`src/rtl/wisc_pkg.sv`:
```
// Shared definitions for the WISC pipeline: opcode constants and the
// instruction-queue entry layout.
package wisc_pkg;

  localparam logic [15:0] OPC_NOP  = 16'h0800;
  localparam logic [15:0] OPC_HALT = 16'h0000;

  typedef struct packed {
    logic [15:0] instr;
    logic [15:0] incPC;
  } ifq_entry_t;

endpackage

```
`src/rtl/ifq_storage.sv`:
```
// Register array backing the IF/ID queue: one write port, one combinational
// read port, cleared by the asynchronous active-low reset.
module ifq_storage #(
  parameter  int DEPTH  = 2,
  parameter  int DATA_W = 32,
  localparam int ADDR_W = $clog2(DEPTH)
) (
  input  logic              clk,
  input  logic              rst,
  input  logic              wrEn,
  input  logic [ADDR_W-1:0] wrAddr,
  input  logic [DATA_W-1:0] wrData,
  input  logic [ADDR_W-1:0] rdAddr,
  output logic [DATA_W-1:0] rdData
);

  logic [DATA_W-1:0] mem [DEPTH];

  always_ff @(posedge clk or negedge rst) begin
    if (!rst) begin
      for (int i = 0; i < DEPTH; i++) mem[i] <= '0;
    end else if (wrEn) begin
      mem[wrAddr] <= wrData;
    end
  end

  assign rdData = mem[rdAddr];

endmodule

```
`src/rtl/if_id_queue.sv`:
```
// Instruction queue between fetch and decode: buffers {instr, incPC} pairs,
// flushes on a taken branch, stops accepting after HALT, shows NOP when empty.
module if_id_queue
  import wisc_pkg::*;
#(
  parameter int               DEPTH      = 2,
  parameter int               WIDTH      = 16,
  parameter logic [WIDTH-1:0] NOP_INSTR  = OPC_NOP,
  parameter logic [WIDTH-1:0] HALT_INSTR = OPC_HALT
) (
  input  logic             clk,
  input  logic             rst,
  input  logic             fetchValid,
  input  logic [WIDTH-1:0] fetchInstr,
  input  logic [WIDTH-1:0] fetchIncPC,
  output logic             fetchReady,
  input  logic             flush,
  input  logic             decodeReady,
  output logic             decodeValid,
  output logic [WIDTH-1:0] decodeInstr,
  output logic [WIDTH-1:0] decodeIncPC,
  output logic             err
);

  localparam int               PTR_W   = $clog2(DEPTH);
  localparam int               CNT_W   = PTR_W + 1;
  localparam logic [CNT_W-1:0] DEPTH_C = CNT_W'(DEPTH);

  logic [PTR_W-1:0]   rdPtr, wrPtr;
  logic [CNT_W-1:0]   count;
  logic               haltSeen, errQ, errCond;
  logic               push, pop;
  logic [2*WIDTH-1:0] headData;

  // Full refuses a push even when decode pops the same cycle, so fetchReady
  // never depends on decodeReady.
  assign fetchReady  = (count < DEPTH_C) & ~haltSeen;
  assign decodeValid = (count != '0);
  assign push        = fetchValid & fetchReady;
  assign pop         = decodeReady & decodeValid;

  assign errCond = (count > DEPTH_C) | ((count == '0) & (rdPtr != wrPtr));

  always_ff @(posedge clk or negedge rst) begin
    if (!rst) begin
      count    <= '0;
      rdPtr    <= '0;
      wrPtr    <= '0;
      haltSeen <= 1'b0;
      errQ     <= 1'b0;
    end else begin
      errQ <= errQ | errCond;
      if (flush) begin
        count    <= '0;
        rdPtr    <= '0;
        wrPtr    <= '0;
        haltSeen <= 1'b0;
      end else begin
        if (push) wrPtr <= wrPtr + 1'b1;
        if (pop)  rdPtr <= rdPtr + 1'b1;
        unique case ({push, pop})
          2'b10:   count <= count + 1'b1;
          2'b01:   count <= count - 1'b1;
          default: count <= count;
        endcase
        if (push && (fetchInstr == HALT_INSTR)) haltSeen <= 1'b1;
      end
    end
  end

  assign err = errQ;

  ifq_storage #(
    .DEPTH  (DEPTH),
    .DATA_W (2 * WIDTH)
  ) uStorage (
    .clk    (clk),
    .rst    (rst),
    .wrEn   (push & ~flush),
    .wrAddr (wrPtr),
    .wrData ({fetchInstr, fetchIncPC}),
    .rdAddr (rdPtr),
    .rdData (headData)
  );

  assign decodeInstr = decodeValid ? headData[2*WIDTH-1:WIDTH] : NOP_INSTR;
  assign decodeIncPC = decodeValid ? headData[WIDTH-1:0]       : '0;

endmodule

```
`config.mk`:
```
export PLATFORM = asap7
export DESIGN_NAME = if_id_queue
export DESIGN_NICKNAME = d
export VERILOG_FILES = /design/src/rtl/wisc_pkg.sv /design/src/rtl/ifq_storage.sv /design/src/rtl/if_id_queue.sv
export SDC_FILE = /design/constraint.sdc
export NUM_CORES = 1
export LEC_CHECK = 0
export BUFFER_PORTS_ARGS = -buffer_cell BUFx2_ASAP7_75t_R
export CAP_MARGIN = 20
export CORE_MARGIN = 0.5
export CORE_UTILIZATION = 52
export CORNER = BC
export CTS_BUF_LIST = BUFx16f_ASAP7_75t_R
export DETAILED_ROUTE_END_ITERATION = 16
export GPL_ROUTABILITY_DRIVEN = 0
export PLACE_DENSITY_LB_ADDON = 0.25
export SLEW_MARGIN = 20
export SYNTH_ARGS = -nofsm -noshare
export SYNTH_HDL_FRONTEND = slang
export SYNTH_SLANG_ARGS = --single-unit
```
`constraint.sdc`:
```
# times in ps, capacitances in fF
create_clock -name clk -period 160 [get_ports clk]
set_clock_uncertainty 15 [all_clocks]
set_input_delay 32 -clock clk [delete_from_list [all_inputs] [get_ports clk]]
set_output_delay 32 -clock clk [all_outputs]
set_load 2 [all_outputs]
```
==> results.ini, run 1 <==
[status]
status = complete, but fails checks
violations = negative setup slack

[synthesis]
synth_area_sq_um = 56.0
yosysUniqueCellTypes = 28
synth_cells = 398
yosys_register_bits = 70
yosysWarnings = 1
syn_area_per_cell_sq_um = 0.141
ys_seq_area_frac = 0.474

[final_layout]
multiInputGateArea_sq_um = 24.1
final_util = 0.717
layout.nets = 613
regArea_sq_um = 26.5
final_cell_mix = DFFASRHQNx1, TIEHIx1, INVx1
nFillCells = 532
design_area_sq_um = 75.8
num_antenna_cells = 0
area_growth_pct = 35.5
drive_above_1_share = 0.439

[placement]
io_buffers = 71
place_area_sq_um = 66.5
place_ws_ps = -26.8
hpwl_microns = 819

[pwr]
finalPower_mw = 2.48
comb_power_share = 0.305
p_switching_mw = 0.729
ir_drop_mv = 14.4
p_int_mw = 1.75
leakagePower_nw = 43.8
p_seq_frac = 0.370
p_clk_frac = 0.324
pwr_density_cell_nw_per_um2 = 32700
switching_share = 0.294

[clocking]
cts.clk_slew.worst_paths_ps = 8
cts_tree = built
clock_latency_ps = 37
cts_htree_levels = 3
root_buffer = BUFx16f
cts_buffer_depth = 2
numCtsBuffers = 9
cts.sinks = 70

[route]
drc = 0
wl_per_cell_microns = 2.31
vias_per_cell = 7.33
drt-initial-drc-count = 136
antenna_left = 0
routed_wl_microns = 1510
via_count = 4804
first_pass_iters = 4

[critical_path]
cp_num_buf_inv = 3
cp.depth = 6
r2r_end = uStorage.mem[5]
r2r_start = count[1]
criticalPathCategory = reg -> out
crit_slowest_cell = DFFASRHQNx1
worstPathArrival_ps = 170
critPathCaptureType = primary output
reg2reg_depth = 7
path_cells = BUFx6f > BUFx12f > NAND2x2 > OA21x2 > AO21x1 > BUFx3
max_stage_delay_ps = 44
cp-endpoint = decodeInstr[11]
worstPathRequired_ps = 113
crit_fanout = 6
setup.worst_path.start_class = flip-flop
r2r_slack_ps = -50
critPathTopFamily = buffers and inverters
critPathLaunch = rdPtr

[die]
fp.dieW_microns = 11.4
die_area_sq_um = 129
fp-row-count = 38
start_util = 0.529
die_h_microns = 11.4
ioPinCount = 72
core-area_sq_um = 106

[global_route]
grt_usage = 0.144
grt_pass1_wl_microns = 2240
overflow = 0
grt_pass1_vias = 4312
grt_max_degree = 44

[timing]
fmax_mhz = 4610
finalCritPeriodShare = 1.36
worst_pin_slew_ps = 59.8
period_minus_slack_ps = 217
timing.hold.ws_ps = 4.61
setup_viol = 102
rsz0062_at_grt = yes
setup_ws_ps = -56.8
finalHoldViolations = 0
relSlewSlack = 0.813
slew_violations = 0

[run]
maxCapViolations = 0

[hold_path]
hold_path.class = in -> reg

## layout make-up
type                       count  share of cell area
clock buffer                   9              0.0381
clock inverter                 5             0.00346
inverter                      68              0.0394
multi-input combinational    226               0.318
sequential                    70               0.350
tap                           76              0.0292
tie                           70              0.0404
timing repair buffer         131               0.182
## how the worst min path moves through the flow
stage	slack, ps	cells past startpoint	from	end
CTS	4	3	fetchIncPC[7]	uStorage.mem[39]
detailed placement	23	1	rst	uStorage.mem[10]
global route	4	3	fetchIncPC[7]	uStorage.mem[39]
global placement	23	1	rst	uStorage.mem[8]
floorplan	0.1	0	rst	count[0]
finish	5	3	fetchIncPC[7]	uStorage.mem[39]
## cells in the mapped netlist
cell type    count  area share
AND3x4           2      0.0073
AND2x2           3      0.0047
BUFx2           26       0.034
AND3x1           2      0.0031
INVx2            1      0.0010
BUFx6f           7       0.018
NAND3x2          1      0.0052
AO221x1          1      0.0026
INVx1           67       0.052
AO21x2          26       0.047
BUFx3            3      0.0047
OAI21x1          1      0.0021
OR3x1            2      0.0031
XOR2x2           1      0.0029
TIEHIx1          1     0.00078
OA21x2          36       0.066
AO21x1           8       0.013
AOI21x1          1      0.0021
NAND2x1         33       0.052
AND4x1          32       0.058
BUFx4f           1      0.0021
XNOR2x2          2      0.0057
OR2x2            1      0.0016
OAI22x1          2      0.0052
OR4x1           36       0.066
DFFASRHQNx1     70        0.47
OA211x2         31       0.065
OR3x2            1      0.0018
## power by group through the flow
stage / clock network (mW) / logic (mW) / registers [mW]
6_report: 0.805 / 0.758 / 0.920
2_1_floorplan: 0 / 0.539 / 0.917
3_3_place_gp: 0 / 0.655 / 0.924
5_1_grt: 0.823 / 0.785 / 0.926
4_1_cts: 0.801 / 0.741 / 0.919
3_5_place_dp: 0 / 0.662 / 0.927
## flip-flops by register name, summed over array words and instances, names as in the netlist
name,flops
count,2
err,1
haltSeen,1
rdPtr,1
uStorage.mem,64
wrPtr,1
## kinds of logic (layout without fill, tap and decap cells)
group	after synthesis	in the layout	synth area share
AND/OR/NAND/NOR	113	117	0.202
AO/OA/AOI/OAI	106	106	0.202
flip-flops	70	70	0.474
other	1	70	0.000781
XOR/XNOR	3	3	0.00859
buffers and inverters	105	213	0.112
## per-stage QoR
step / TNS [ps] / cells
3_5_place_dp: -2096 / 606
5_1_grt: -5076 / 655
4_1_cts: -4548 / 655
2_1_floorplan: -738 / 467
3_3_place_gp: -1923 / 606
6_report: -4886 / 655
## worst min-delay path, stage by stage
cell	delay (ps)
BUFx2	11
AND4x1	12
AO21x1	12
## routing by layer
metal	wire [microns]	GRT usage	vias to the layer above
M1	-	-	1667
M2	467	0.330	2610
M3	796	0.307	460
M4	203	0.0310	65
M5	45	0.0363	2
M6	0	0	0
M7	0	0	-
## what timing repair did
action / 4_1_cts / 5_1_grt
hold buffers: 2 / 0
gates resized for setup: 85 / 21
cloned: 17 / 4
pin swaps: 68 / 29
setup buffers: 16 / 3
hold endpoints to repair: 11 / 0
endpoints found under the setup margin: 101 / 102
Note: power is estimated with default switching activity, not from simulation.
==> run 2, diff against run 1 <==
==> constraint.sdc (replaced) <==
# times in ps, capacitances in fF
create_clock -name clk -period 160 [get_ports clk]
set_clock_uncertainty 15 [all_clocks]
set_input_delay 16 -clock clk [delete_from_list [all_inputs] [get_ports clk]]
set_output_delay 16 -clock clk [all_outputs]
set_load 2 [all_outputs]
==> run 2 against run 1 <==
Critical path depth is the same. Largest power group unchanged. The flow still finishes with violations (negative setup slack). Wire length shrank 12%. Non-clock buffer count grew 37. Sequential power is essentially flat. Via count shrank 1.4%. Critical endpoint unchanged. Global-route usage shrank 1.2 points. Register-to-register slack gained 24 ps. Largest cell class unchanged.
==> results.ini, run 2 (synthesis gave the netlist of run 1 again) <==
[status]
status = complete, but fails checks
violations = negative setup slack

[die]
die_h_microns = 11.4  ; unchanged
fp.dieW_microns = 11.4  ; unchanged
core-area_sq_um = 106  ; unchanged
die_area_sq_um = 129  ; unchanged
start_util = 0.529  ; unchanged
fp-row-count = 38  ; unchanged
ioPinCount = 72  ; unchanged

[timing]
setup_ws_ps = -42.3  ; +14.5 ps
period_minus_slack_ps = 202  ; -14.5 ps
worst_pin_slew_ps = 57.2  ; -2.56 ps
finalCritPeriodShare = 1.26  ; -0.0905
relSlewSlack = 0.821  ; +0.00799
setup_viol = 100  ; -2.0%
finalHoldViolations = 0  ; unchanged
slew_violations = 0  ; unchanged
fmax_mhz = 4940  ; +7.2%
rsz0062_at_grt = yes

[clocking]
numCtsBuffers = 9  ; unchanged
cts.sinks = 70  ; unchanged
root_buffer = BUFx16f
cts_buffer_depth = 2  ; unchanged
cts.clk_slew.worst_paths_ps = 10  ; about the same
cts_htree_levels = 3  ; unchanged
cts_tree = built
clock_latency_ps = 36  ; about the same

[route]
drt-initial-drc-count = 104  ; -24%
wl_m2_microns = 436  ; -6.6%
first_pass_iters = 4  ; unchanged
top_layer = M5
routed_wl_microns = 1340  ; -12%
vias_per_cell = 6.87  ; -6.4%
wl_m4_microns = 181  ; -11%
m3_length_microns = 675  ; -15%
wl_per_cell_microns = 1.94  ; -16%
drc = 0  ; unchanged
antenna_left = 0  ; unchanged
via_count = 4739  ; -1.4%

[critical_path]
crit_fanout = 8  ; +2
r2r_end = uStorage.mem[59]
worstPathArrival_ps = 171  ; +2 ps
reg2reg_depth = 6  ; -1
critPathCaptureType = primary output
path_cells = BUFx6f > BUFx3 > NAND2x1 > OA21x2 > AO21x1 > BUFx2
critPathLaunch = rdPtr
cp-endpoint = decodeInstr[11]
criticalPathCategory = reg -> out
cp.depth = 6  ; unchanged
crit_slowest_cell = DFFASRHQNx1
setup.worst_path.start_class = flip-flop
max_stage_delay_ps = 41  ; -3 ps
r2r_slack_ps = -26  ; +24 ps
cp_num_buf_inv = 3  ; unchanged
r2r_start = count[1]
critPathTopFamily = buffers and inverters
worstPathRequired_ps = 129  ; +16 ps

[placement]
io_buffers = 71  ; unchanged
place_ws_ps = -12.2  ; +14.6 ps
hpwl_microns = 831  ; +1.5%

[global_route]
grt_pass1_wl_microns = 2090  ; -6.7%
grt_usage = 0.132  ; -0.0118
overflow = 0  ; unchanged
grt_max_degree = 48  ; +9.1%
grt_pass1_vias = 4389  ; +1.8%

[final_layout]
drive_above_1_share = 0.474  ; +0.0353
nFillCells = 526  ; -1.1%
layout.nets = 646  ; +5.4%
multiInputGateArea_sq_um = 23.3  ; -3.4%
num_antenna_cells = 0  ; unchanged
largest_reg_flops = 64  ; unchanged
regArea_sq_um = 26.5  ; unchanged
final_util = 0.731  ; +0.0142
area_growth_pct = 38.2
reg_top3 = uStorage.mem: 64 flops, count: 2 flops
final_cell_mix = BUFx2, DFFASRHQNx1, TIEHIx1
final_common_cell = BUFx2
top_register = uStorage.mem

[pwr]
pwr_density_cell_nw_per_um2 = 32300  ; -1.4%
ir_drop_mv = 16.6  ; +15%
leakagePower_nw = 44.3  ; +1.2%

[hold_path]
hold_path.class = in -> reg

[run]
maxCapViolations = 0  ; unchanged

-- run 2: area by class of cell --
type / instances / area share
clock buffers: 9 / 0.0373
clock inverters: 7 / 0.00566
inverters: 68 / 0.0386
multi-input cells: 222 / 0.301
flip-flops and latches: 70 / 0.343
well taps: 76 / 0.0287
tie cells: 70 / 0.0396
repair buffers: 168 / 0.206
-- run 2: how the worst min path moves through the flow --
| stage | depth (start not counted) | startpoint | end | slack, ps |
|---|---|---|---|---|
| after global placement | 1 | rst | uStorage.mem[51] | 10 |
| after detailed placement | 1 | rst | uStorage.mem[51] | 10 |
| after floorplan | 0 | rst | count[0] | -16 |
| after CTS | 4 | fetchIncPC[7] | uStorage.mem[39] | 0.02 |
| after global routing | 4 | fetchIncPC[6] | uStorage.mem[38] | 0.7 |
| final | 4 | fetchIncPC[6] | uStorage.mem[38] | 2 |
-- run 2: worst reg2reg max path: stages (launching register included) --
cell and delay [ps]:
DFFASRHQNx1 42, BUFx3 17, BUFx6f 14, NAND3x2 12
OR3x2 40, BUFx6f 22, AO21x2 19
-- run 2: repair_timing --
action / 4_1_cts / 5_1_grt
pin swaps: 53 / 31
hold endpoints to repair: 56 / 2
hold buffers: 43 / 2
gates cloned: 8 / 0
setup buffers: 9 / 3
resized for setup: 53 / 8
endpoints found under the setup margin: 100 / 101
-- run 2: stage by stage --
step                power [mW]  hold WS (ps)  cells  area (sq um)  setup TNS [ps]
finish                    2.50          1.87    690          77.3           -2672
global route              2.56         0.724    690          77.3           -3127
CTS                       2.49        0.0183    688          77.1           -2398
detailed placement        1.60          10.5    613          67.7            -661
global placement          1.59          9.78    613          67.7            -585
floorplan                 1.45         -15.9    467          59.1            -531
-- run 2: where the power goes --
part | internal [mW] | switching (mW)
clock network | 0.524 | 0.304
registers | 0.833 | 0.0838
logic | 0.405 | 0.346
total | 1.76 | 0.734
-- run 2: layer usage --
| metal | vias up | track usage |
|---|---|---|
| M1 | 1727 | - |
| M2 | 2509 | 0.307 |
| M3 | 440 | 0.271 |
| M4 | 63 | 0.0269 |
| M5 | 0 | 0.0456 |
| M6 | 0 | 0 |
| M7 | - | 0 |
